<file path="config.mk">
export PLATFORM = asap7
export DESIGN_NAME = adder_share_arbiter
export DESIGN_NICKNAME = d
export VERILOG_FILES = /design/src/rtl/adder_share_arbiter.sv
export SDC_FILE = /design/constraint.sdc
export NUM_CORES = 1
export LEC_CHECK = 0
export ABC_CLOCK_PERIOD_IN_PS = 490
export BUFFER_PORTS_ARGS = -buffer_cell BUFx2_ASAP7_75t_R
export CAP_MARGIN = 20
export CELL_PAD_IN_SITES_DETAIL_PLACEMENT = 1
export CELL_PAD_IN_SITES_GLOBAL_PLACEMENT = 2
export CORE_MARGIN = 1
export CORE_UTILIZATION = 37
export CORNER = BC
export DETAILED_ROUTE_END_ITERATION = 8
export PLACE_DENSITY_LB_ADDON = 0.2
export SLEW_MARGIN = 20
export SYNTH_ARGS = -nofsm -noshare
export SYNTH_HDL_FRONTEND = slang
export SYNTH_SLANG_ARGS = --single-unit
</file>
<file path="constraint.sdc">
# times in ps, capacitances in fF
create_clock -name clk -period 490 [get_ports clk]
set_clock_uncertainty 5 [all_clocks]
set_input_delay 24.5 -clock clk [delete_from_list [all_inputs] [get_ports clk]]
set_output_delay 24.5 -clock clk [all_outputs]
set_load 1 [all_outputs]
</file>
<file path="src/rtl/adder_share_arbiter.sv">
// Round-robin sequencer that shares one load-then-add accumulator among N_REQ requesters.
// Each served request takes three cycles: grant/load a, add b, then a done pulse.
module adder_share_arbiter #(
    parameter int unsigned N_REQ = 4,
    parameter int unsigned W     = 3,
    parameter int unsigned ID_W  = 2
) (
    input  logic              clk,
    input  logic              rst,
    input  logic [N_REQ-1:0]  req,
    input  logic [N_REQ*W-1:0] a_flat,
    input  logic [N_REQ*W-1:0] b_flat,
    output logic [N_REQ-1:0]  gnt,
    output logic              busy,
    output logic              done,
    output logic [ID_W-1:0]   done_id,
    output logic [W:0]        sum
);

    typedef enum logic [1:0] {
        StIdle,
        StAdd,
        StDone
    } state_e;

    state_e            state_q, state_d;
    logic [ID_W-1:0]   ptr_q, ptr_d;
    logic [ID_W-1:0]   win_q, win_d;
    logic [W-1:0]      acc_q, acc_d;
    logic [N_REQ-1:0]  gnt_q, gnt_d;
    logic              done_q, done_d;
    logic [ID_W-1:0]   done_id_q, done_id_d;
    logic [W:0]        sum_q, sum_d;

    logic [W-1:0]      a_arr [N_REQ];
    logic [W-1:0]      b_arr [N_REQ];

    logic [2*N_REQ-1:0] req_dbl;
    logic [N_REQ-1:0]   req_rot;
    logic               found;
    logic [ID_W-1:0]    winner;
    int unsigned        off;
    int unsigned        idx;

    // Unpack the flat operand buses into per-requester words.
    always_comb begin
        for (int i = 0; i < int'(N_REQ); i++) begin
            a_arr[i] = a_flat[i*W +: W];
            b_arr[i] = b_flat[i*W +: W];
        end
    end

    // Rotate req so bit 0 is the requester at ptr, then take the lowest set bit.
    always_comb begin
        req_dbl = {req, req};
        req_rot = N_REQ'(req_dbl >> ptr_q);
        found   = |req_rot;
        off     = 0;
        for (int i = int'(N_REQ) - 1; i >= 0; i--) begin
            if (req_rot[i]) begin
                off = i;
            end
        end
        idx = 32'(ptr_q) + off;
        if (idx >= N_REQ) begin
            idx = idx - N_REQ;
        end
        winner = ID_W'(idx);
    end

    // Next-state logic: hold everything by default, advance one phase per cycle.
    always_comb begin
        state_d   = state_q;
        ptr_d     = ptr_q;
        win_d     = win_q;
        acc_d     = acc_q;
        gnt_d     = gnt_q;
        done_d    = done_q;
        done_id_d = done_id_q;
        sum_d     = sum_q;

        case (state_q)
            StIdle: begin
                if (found) begin
                    win_d   = winner;
                    gnt_d   = N_REQ'(1) << winner;
                    acc_d   = a_arr[winner];
                    state_d = StAdd;
                end
            end
            StAdd: begin
                // Zero-extended add; W+1 bits always holds the result.
                sum_d     = {1'b0, acc_q} + {1'b0, b_arr[win_q]};
                done_d    = 1'b1;
                done_id_d = win_q;
                state_d   = StDone;
            end
            StDone: begin
                done_d  = 1'b0;
                gnt_d   = '0;
                // Served requester drops to lowest priority next round.
                ptr_d   = (win_q == ID_W'(N_REQ - 1)) ? '0 : win_q + 1'b1;
                state_d = StIdle;
            end
            default: begin
                state_d = StIdle;
            end
        endcase
    end

    // State registers; reset discards any in-flight operation.
    always_ff @(posedge clk or posedge rst) begin
        if (rst) begin
            state_q   <= StIdle;
            ptr_q     <= '0;
            win_q     <= '0;
            acc_q     <= '0;
            gnt_q     <= '0;
            done_q    <= 1'b0;
            done_id_q <= '0;
            sum_q     <= '0;
        end else begin
            state_q   <= state_d;
            ptr_q     <= ptr_d;
            win_q     <= win_d;
            acc_q     <= acc_d;
            gnt_q     <= gnt_d;
            done_q    <= done_d;
            done_id_q <= done_id_d;
            sum_q     <= sum_d;
        end
    end

    assign gnt     = gnt_q;
    assign busy    = (state_q != StIdle);
    assign done    = done_q;
    assign done_id = done_id_q;
    assign sum     = sum_q;

endmodule

</file>
==> results_dict.tcl, run 1 <==
set metrics [dict create \
    outcome "completed" \
    drv_slew 0 \
    p_sw_uw 179 \
    nets 248 \
    clk_pin_slew_worst_paths_ps 29 \
    cts_tree "built" \
    ctsRootBufferMaster "BUFx2" \
    clock.fmax_mhz 3920 \
    avgRoutedWirePerCell_um 1.71 \
    p_leak_nw 12.2 \
    clk_path_buf_depth 2 \
    firstDrtPassIters 3 \
    hold_violations 0 \
    worst-endpoint-arrival_ps 273 \
    p_per_area_mw_per_mm2 16500 \
    setup_violations 0 \
    syn_to_final_growth_pct 23.1 \
    vias 1633 \
    final_common_cell "BUFx2" \
    drtIter0Drc 71 \
    grt_max_degree 21 \
    chipWidth_um 9.57 \
    grt_pass1_vias 1659 \
    dp_cells 265 \
    clkPwrFrac_pct 7.1 \
    m3RoutedLength_um 215 \
    m4WireLength_um 29 \
    routedLengthm2_um 186 \
    avgSynthCellArea_um2 0.134 \
    die_area_um2 91.7 \
    final_util_pct 47.7 \
    setup_tns_ps 0 \
    post-dp-hpwl_um 373 \
    final_cell_mix "BUFx2 (44), INVx1 (25), DFFASRHQNx1 (20), TIEHIx1 (20), AO21x1 (12)" \
    io_buffers 41 \
    gp_congestion 0.520 \
    globalRouteTotalUtil_pct 6.34 \
    drtAntennaViolNets 0 \
    fin_ws_ps 235 \
    crit_fanout 13 \
    core_area_um2 54.7 \
    ir_worst_vdd_v 0.00267 \
    netlist_area_um2 21.2 \
    ys_dominant_reg_cell "DFFASRHQNx1" \
    cts_resized 0 \
    yosysWarnings 1 \
    final_cells 269 \
    via_per_inst 6.07 \
    cp-end-kind "register" \
    criticalPathCategory "register to register" \
    tightestPinTransition_ps 127 \
    yosysUniqueCellTypes 35 \
    num_rows 27 \
    die_h_um 9.57 \
    seq_power_share_pct 32.6 \
    drt_wl_total_um 461 \
    cts-htree-levels 1 \
    hold_class "input port to async pin" \
    globalRouteOverflowTotal 0 \
    diodes 0 \
    fin_crit_sh_pct 52.0 \
    postCtsSetupBuffers 0 \
    place_ws_ps 240 \
    critPathRequiredTime_ps 509 \
    rsz0062_at_grt "false" \
    slew_headroom_pct 60.2 \
    ys_seq_area_share_pct 35.7 \
    period_minus_slack_ps 255 \
    swShare_pct 41.7 \
    clock_sinks 20 \
    numCtsBuffers 3 \
    finalPower_uw 430 \
    drv_cap 0 \
    cp-start-kind "register" \
    synth_cells 158 \
    initial_core_util_pct 38.8 \
    insertion_delay_ps 35 \
    boundaryPins 42 \
    synth_seq_cells 20 \
    grt_pass1_wl_um 730 \
    cts_hold_buf 0 \
    intPower_uw 251 \
    fillers 398 \
    drc 0 \
    p_comb_share_pct 60.3 \
    drive_above_1_share_pct 40.9 \
    async_flop_share_pct 100 \
]
cell usage after synthesis (3+ instances only):
library cell	instances	area, µm²
BUFx6f	3	0.437
OA21x2	11	1.12
AND2x2	7	0.612
NAND2x1	9	0.787
AO22x1	3	0.394
AO221x1	3	0.437
AO21x2	3	0.306
AO21x1	12	1.05
NOR2x1	8	0.700
DFFASRHQNx1	20	7.58
OAI21x1	4	0.467
OA211x2	4	0.467
OR3x1	6	0.525
AO31x2	6	1.40
AND3x1	10	0.875
INVx1	25	1.09
OR2x2	3	0.262
path summary, 6_finish.rpt:
path                                start  endpoint  slack, ps  depth (start not counted)
worst max-delay path             win_q[0]    sum[2]        235                          8
max in group asynchronous             rst  win_q[1]        446                          2
worst min-delay path                  rst    gnt[2]          9                          2
min in group clk                a_flat[6]  acc_q[0]          9                          3
worst max register to register   win_q[0]    sum[2]        235                          8
worst min register to register     gnt[2]    gnt[2]         43                          2
cell families (layout without fill, tap and decap cells):
family / count (synthesis) / count (layout) / share of synthesized area (%)
simple gates: 47 / 47 / 20.3
compound gates: 52 / 52 / 30.7
fa+ha+maj: 4 / 4 / 3.16
xor+xnor: 1 / 1 / 0.755
other cells: 1 / 20 / 0.206
buf+inv: 33 / 71 / 9.13
flops: 20 / 20 / 35.7
worst max-delay path, cell delays in order (launching register included):
cell,delay (ps)
DFFASRHQNx1,77
NAND2x1,10
OA211x2,29
OR3x1,28
FAx1,19
INVx1,12
FAx1,28
OR3x1,16
OA21x2,15
layer usage:
layer	track usage [%]	up-vias	share of wire, %
M2	14.1	904	40
M1	-	627	-
M4	1.75	26	6.3
M5	2.98	0	6.3
M7	0	-	0
M6	0	0	0
M3	12.2	76	47
stage by stage:
step / instance area, µm² / hold slack, ps
finish: 26.1 / 8.98
detailed placement: 25.8 / 42.6
floorplan: 22.1 / 32.5
CTS: 26.1 / 9.77
global route: 26.1 / 7.96
global placement: 25.8 / 41.5
registers in the layout (all words and copies together) (netlist names):
signal and flops:
ptr_q 2, win_q 2, acc_q 3, done 1, state_q 2, done_id 2, gnt 4, sum 4
power by group through the flow:
stage	combinational, mW	sequential (mW)	clock [mW]
after CTS	0.262	0.140	0.0309
after global routing	0.272	0.143	0.0328
after detailed placement	0.261	0.142	0
final	0.260	0.140	0.0307
after global placement	0.258	0.141	0
after floorplan	0.241	0.126	0
layout make-up:
type	count	area [µm²]	area share (%)
inverter	26	1.15	4.41
tie	20	0.875	3.35
sequential	20	7.58	29.0
clock inverter	1	0.0729	0.279
multi-input combinational	104	11.7	44.6
clock buffer	3	0.219	0.837
tap	54	1.57	6.03
timing repair buffer	41	2.99	11.4
No activity file was read; power rests on OpenSTA's default activity.
==> inputs of run 2 (changes only) <==
- ABC_AREA: not set -> 1
- ABC_CLOCK_PERIOD_IN_PS: 490 -> 270
- CORE_UTILIZATION: 37 -> 35
- clock period: 490 -> 270 ps (I/O delays scaled with it)
==> run 2 against run 1 <==
Against the previous run:
- final cell count increased by 25%
- first-iteration DRC count decreased by 58%
- global-route usage decreased by 0.54 points
- clock power increased by 80%
- count of clock-buffer cells in the layout unchanged
- synthesized area increased by 16%
- sequential cell count unchanged
- combinational power increased to 3.6 times the previous value
- utilization decreased by 0.50 points
- register-to-register slack got worse by 220 ps
==> results_dict.tcl, run 2 <==
set metrics [dict create \
    cts_tree "built" \
    avgRoutedWirePerCell_um 1.40 \
    min_from "a_flat[0]" \
    r2r_start "ptr_q[0]" \
    cp-end-kind "register" \
    drt_wl_total_um 473 \
    ir_worst_vdd_v 0.00685 \
    place_area_um2 30.0 \
    p_per_area_mw_per_mm2 38400 \
    p_leak_nw 16.0 \
    grt_max_degree 21 \
    io_buffers 41 \
    final_cells 337 \
    path_buf_inv 3 \
    drv_slew 0 \
    drive_above_1_share_pct 38.3 \
    period_minus_slack_ps 260 \
    clock_sinks 20 \
    ys_seq_area_share_pct 30.7 \
    final_util_pct 47.3 \
    globalRouteTotalUtil_pct 5.80 \
    finalPower_mw 1.22 \
    globalRouteOverflowTotal 0 \
    numCtsBuffers 3 \
    cp-start-kind "register" \
    chipWidth_um 10.4 \
    post-dp-hpwl_um 387 \
    async_flop_share_pct 100 \
    hold_depth 5 \
    vias 1764 \
    synth.top_cell.area_share_pct 30.7 \
    synth_seq_cells 20 \
    fin_area_um2 31.8 \
    m4WireLength_um 35 \
    setup_violations 0 \
    final_common_cell "BUFx2" \
    synth_area_leaders "DFFASRHQNx1 (31%), OAI21x1 (8.0%), NOR2x1 (7.8%)" \
    tightestPinTransition_ps 129 \
    nets 310 \
    fin_crit_sh_pct 96.2 \
    yosysMostFrequentCell "INVx1" \
    yosysUniqueCellTypes 29 \
    slew_headroom_pct 59.6 \
    crit_fanout 5 \
    criticalPathCategory "register to register" \
    drtAntennaViolNets 0 \
    synth_largest_area_cell "DFFASRHQNx1" \
    cp_slowest_cell "DFFASRHQNx1" \
    setup_tns_ps 0 \
    r2r_slack_ps 10 \
    clock.fmax_mhz 3850 \
    clk_path_buf_depth 2 \
    core_area_um2 67.4 \
    crit_chain "BUFx3 > BUFx3 > NAND2x1 > AOI21x1 > NOR2x2 > NAND2x2 > OA21x2 > OAI21x1 > NAND2x2 > AND2x4 > NAND2x1 > NAND2x2 > BUFx2" \
    syn_to_final_growth_pct 29.0 \
    cpMostUsedCell "NAND2x2" \
    boundaryPins 42 \
    diodes 0 \
    path_delay_family "simple AND/OR/NAND/NOR gates" \
    path_depth 13 \
    netlist_area_um2 24.7 \
    ctsRootBufferMaster "BUFx2" \
    hold_path_end "acc_q[0]" \
    initial_core_util_pct 36.6 \
    rsz0062_at_grt "false" \
    die_h_um 10.4 \
    yosys-top-cells-count "INVx1 (36), NOR2x1 (22), DFFASRHQNx1 (20), NAND2x1 (18), OAI21x1 (17)" \
    m3RoutedLength_um 207 \
    crit_start "ptr_q[0]" \
    outcome "completed" \
    worst-endpoint-arrival_ps 278 \
    gp_congestion 0.525 \
    critPathRequiredTime_ps 288 \
    via_per_inst 5.23 \
    firstDrtPassIters 4 \
    drc 0 \
    drv_cap 0 \
    ys_dominant_reg_cell "DFFASRHQNx1" \
    grt_pass1_wl_um 829 \
    avgSynthCellArea_um2 0.127 \
    hold_violations 0 \
    hold_class "input port to register" \
    drtIter0Drc 30 \
    cts-htree-levels 1 \
    cts_resized 0 \
    clk_pin_slew_worst_paths_ps 28 \
    reg2reg_to "acc_q[2]" \
    routedLengthm2_um 209 \
    grt_pass1_vias 1821 \
    dp_cells 315 \
    synth_cells 195 \
    ff2ff_path_depth 13 \
    die_area_um2 108 \
    final_cell_mix "BUFx2 (53), INVx1 (36), NOR2x1 (22)" \
    cpPeakStageDelay_ps 47 \
    num_rows 30 \
    insertion_delay_ps 35 \
    yosysWarnings 1 \
]
## run 2: cell count changes in the layout (fill, tap and decap cells not counted), sizes merged, moves of 10 or more
| cell | delta |
|---|---|
| BUF | +24 |
| NAND2 | +19 |
| NOR2 | +16 |
| AOI21 | +13 |
| INV | +13 |
| OAI21 | +13 |
| AND3 | -10 |
## run 2: tightest hold or removal path, cell delays in order
cell	delay (ps)
BUFx2	11
NAND2x1	8
OAI21x1	6
NAND2x1	11
NAND2x2	6
## run 2: per-stage QoR
stage                     setup slack [ps]  hold WS (ps)
after floorplan                       30.0          21.5
after detailed placement              2.47          33.2
after global routing                0.0460         0.678
after global placement                5.06          33.4
final                                 10.2         0.206
after CTS                             5.19         0.212
## run 2: cell families (layout without fill, tap and decap cells)
family | after synthesis | count (layout) | synth area share [%]
compound gates | 58 | 58 | 25.7
other cells | 1 | 20 | 0.177
buf+inv | 45 | 108 | 10.9
xor+xnor | 1 | 1 | 0.650
simple gates | 68 | 68 | 30.2
flops | 20 | 20 | 30.7
fa+ha+maj | 2 | 2 | 1.65
## run 2: metal layers
layer	global-route usage (%)	vias to the layer above	share of wire [%]
M2	13.8	932	44
M7	0	-	0
M6	0	0	0
M4	2.37	23	7.4
M5	1.65	0	4.4
M1	-	748	-
M3	10.6	61	44
## run 2: worst max path at each step
stage | end | slack (ps)
CTS | acc_q[2] | 5
detailed placement | acc_q[0] | 2
global route | acc_q[2] | 0.05
floorplan | acc_q[0] | 30
global placement | acc_q[0] | 5
finish | acc_q[2] | 10
## run 2: where the power goes
part | internal, mW | switching, mW
registers | 0.186 | 0.0448
logic | 0.401 | 0.537
clock network | 0.0173 | 0.0379
total | 0.604 | 0.619
## run 2: repair_timing
action | in CTS | in global routing
pin swaps | 0 | 6
setup buffers | 2 | 7
gates cloned | 0 | 0
hold buffers | 9 | 0
endpoints found under the setup margin | 3 | 3
hold endpoints to repair | 5 | 0
## run 2: layout make-up
type                       instances  area, µm²
fill                             509       35.5
multi-input combinational        129       14.4
sequential                        20       7.58
timing repair buffer              65       5.13
inverter                          39       1.84
tap                               60       1.75
tie                               20      0.875
clock buffer                       3      0.219
clock inverter                     1     0.0729
==> inputs of run 3 (changes only) <==
- ABC_CLOCK_PERIOD_IN_PS: 270 -> 280
- CELL_PAD_IN_SITES_DETAIL_PLACEMENT: 1 -> 0
- clock period: 270 -> 280 ps (I/O delays scaled with it)
==> run 3 against run 2 <==
Against the previous run:
- die area unchanged
- combinational power is 12% lower
- non-clock buffer count decreased by 9
- register-to-register slack better by 14 ps
- final cell count decreased by 2.7%
- fmax grew 1.4%
- global-route usage decreased by 0.47 points
- power decreased by 10%
- design area fell by 2.7%
- sequential share of layout area is 0.65 points higher
- worst hold slack better by 0.82 ps
- critical path type unchanged
- critical endpoint is now acc_q[0]
==> results_dict.tcl, run 3 (same netlist as run 2, synthesis figures left out) <==
set metrics [dict create \
    outcome "completed" \
    setup_tns_ps 0 \
    rsz0062_at_grt "false" \
    path_delay_family "simple AND/OR/NAND/NOR gates" \
    vias 1761 \
    post-dp-hpwl_um 363 \
    die_area_um2 108 \
    swShare_pct 52.7 \
    p_sw_uw 579 \
    fin_ws_ps 23.8 \
    drc 0 \
    seq_power_share_pct 20.1 \
    final_cells 328 \
    drv_slew 0 \
    drtIter0Drc 32 \
    drive_above_1_share_pct 36.2 \
    syn_to_final_growth_pct 25.6 \
    num_rows 30 \
    final_cell_mix "BUFx2 (53), INVx1 (36), NOR2x1 (22)" \
    ir_worst_vdd_v 0.00684 \
    drt_wl_total_um 452 \
    path_buf_inv 2 \
    cts-htree-levels 1 \
    ctsRootBufferMaster "BUFx2" \
    drv_cap 0 \
    avgRoutedWirePerCell_um 1.38 \
    chipWidth_um 10.4 \
    hold_violations 0 \
    clk_path_buf_depth 2 \
    fin_crit_sh_pct 91.5 \
    initial_core_util_pct 36.6 \
    p_comb_share_pct 75.0 \
    die_h_um 10.4 \
    grt_pass1_vias 1669 \
    critPathRequiredTime_ps 298 \
    clkPwrFrac_pct 4.9 \
    globalRouteTotalUtil_pct 5.33 \
    clock.fmax_mhz 3900 \
    core_area_um2 67.4 \
    diodes 0 \
    numCtsBuffers 3 \
    clock_sinks 20 \
    criticalPathCategory "register to register" \
    gp_congestion 0.519 \
    firstDrtPassIters 3 \
    globalRouteOverflowTotal 0 \
    cts_tree "built" \
    hold_class "input port to register" \
    io_buffers 41 \
    drtAntennaViolNets 0 \
    setup_violations 0 \
    crit_chain "BUFx6f > INVx3 > NAND2x1 > AOI21x1 > NOR2x2 > NAND2x2 > NOR3x1 > OAI21x1 > NAND2x2 > NOR2x1 > AOI21x1 > NAND2x2" \
    p_per_area_mw_per_mm2 35500 \
    nets 301 \
    tightestPinTransition_ps 124 \
    cpMostUsedCell "NAND2x2" \
    cp-start-kind "register" \
    crit_fanout 8 \
    insertion_delay_ps 36 \
    dp_cells 313 \
    cpPeakStageDelay_ps 47 \
    final_common_cell "BUFx2" \
    r2r_slack_ps 24 \
    clk_pin_slew_worst_paths_ps 29 \
    place_ws_ps 10.8 \
    grt_pass1_wl_um 758 \
    boundaryPins 42 \
    grt_max_degree 21 \
    worst-endpoint-arrival_ps 274 \
    slew_headroom_pct 61.3 \
    cp-end-kind "register" \
    via_per_inst 5.37 \
    period_minus_slack_ps 256 \
    intPower_uw 520 \
    cp_slowest_cell "DFFASRHQNx1" \
    p_leak_nw 15.3 \
]
-- run 3: cell count changes in the layout (fill, tap and decap cells not counted) --
cell    previous run  this run
BUFx6f             3         2
BUFx3             12         4
-- run 3: area by class of cell --
type / instances / area, µm²
inverter: 39 / 1.84
fill: 392 / 36.4
clock inverter: 1 / 0.0729
sequential: 20 / 7.58
timing repair buffer: 56 / 4.29
clock buffer: 3 / 0.219
tie: 20 / 0.875
tap: 60 / 1.75
multi-input combinational: 129 / 14.4
-- run 3: metal layers --
| layer | vias to the layer above | wire length, µm | global-route usage [%] |
|---|---|---|---|
| M5 | 0 | 20 | 1.73 |
| M3 | 70 | 193 | 8.95 |
| M2 | 941 | 202 | 13.0 |
| M4 | 20 | 36 | 2.59 |
| M1 | 730 | - | - |
| M7 | - | 0 | 0 |
| M6 | 0 | 0 | 0 |
-- run 3: final timing paths --
path / start / end / cells after the start
min in group asynchronous: rst / done_id[0] / 3
max in group asynchronous: rst / gnt[0] / 3
setup / recovery: ptr_q[0] / acc_q[0] / 12
hold / removal: a_flat[0] / acc_q[0] / 5
setup reg to reg: ptr_q[0] / acc_q[0] / 12
hold reg to reg: gnt[0] / gnt[0] / 1
-- run 3: stage by stage --
stage / util [%] / hold WS, ps / power (mW) / instance area, µm²
detailed placement: 44.2 / 33.2 / 1.04 / 29.8
finish: 46.0 / 1.03 / 1.10 / 31.0
global route: 46.0 / 0.393 / 1.15 / 31.0
floorplan: - / 22.0 / 0.972 / 25.5
global placement: 44.2 / 33.5 / 1.04 / 29.8
CTS: 45.6 / 0.485 / 1.10 / 30.7
-- run 3: what timing repair did --
action                                  in CTS  in global routing
endpoints found under the hold margin        7                  0
setup buffers                                0                  2
hold buffers                                 9                  0
endpoints found under the setup margin       0                  5
gates resized for setup                      0                  0
-- run 3: power by group through the flow --
stage | combinational, mW | sequential [mW] | clock, mW
after global routing | 0.866 | 0.225 | 0.0584
after floorplan | 0.751 | 0.221 | 0
final | 0.824 | 0.221 | 0.0539
after global placement | 0.809 | 0.232 | 0
after CTS | 0.814 | 0.230 | 0.0553
after detailed placement | 0.809 | 0.233 | 0
-- run 3: worst min-delay path, cell delays in order --
cell	delay, ps
BUFx2	11
NAND2x1	8
OAI21x1	6
NAND2x1	11
NAND2x2	6
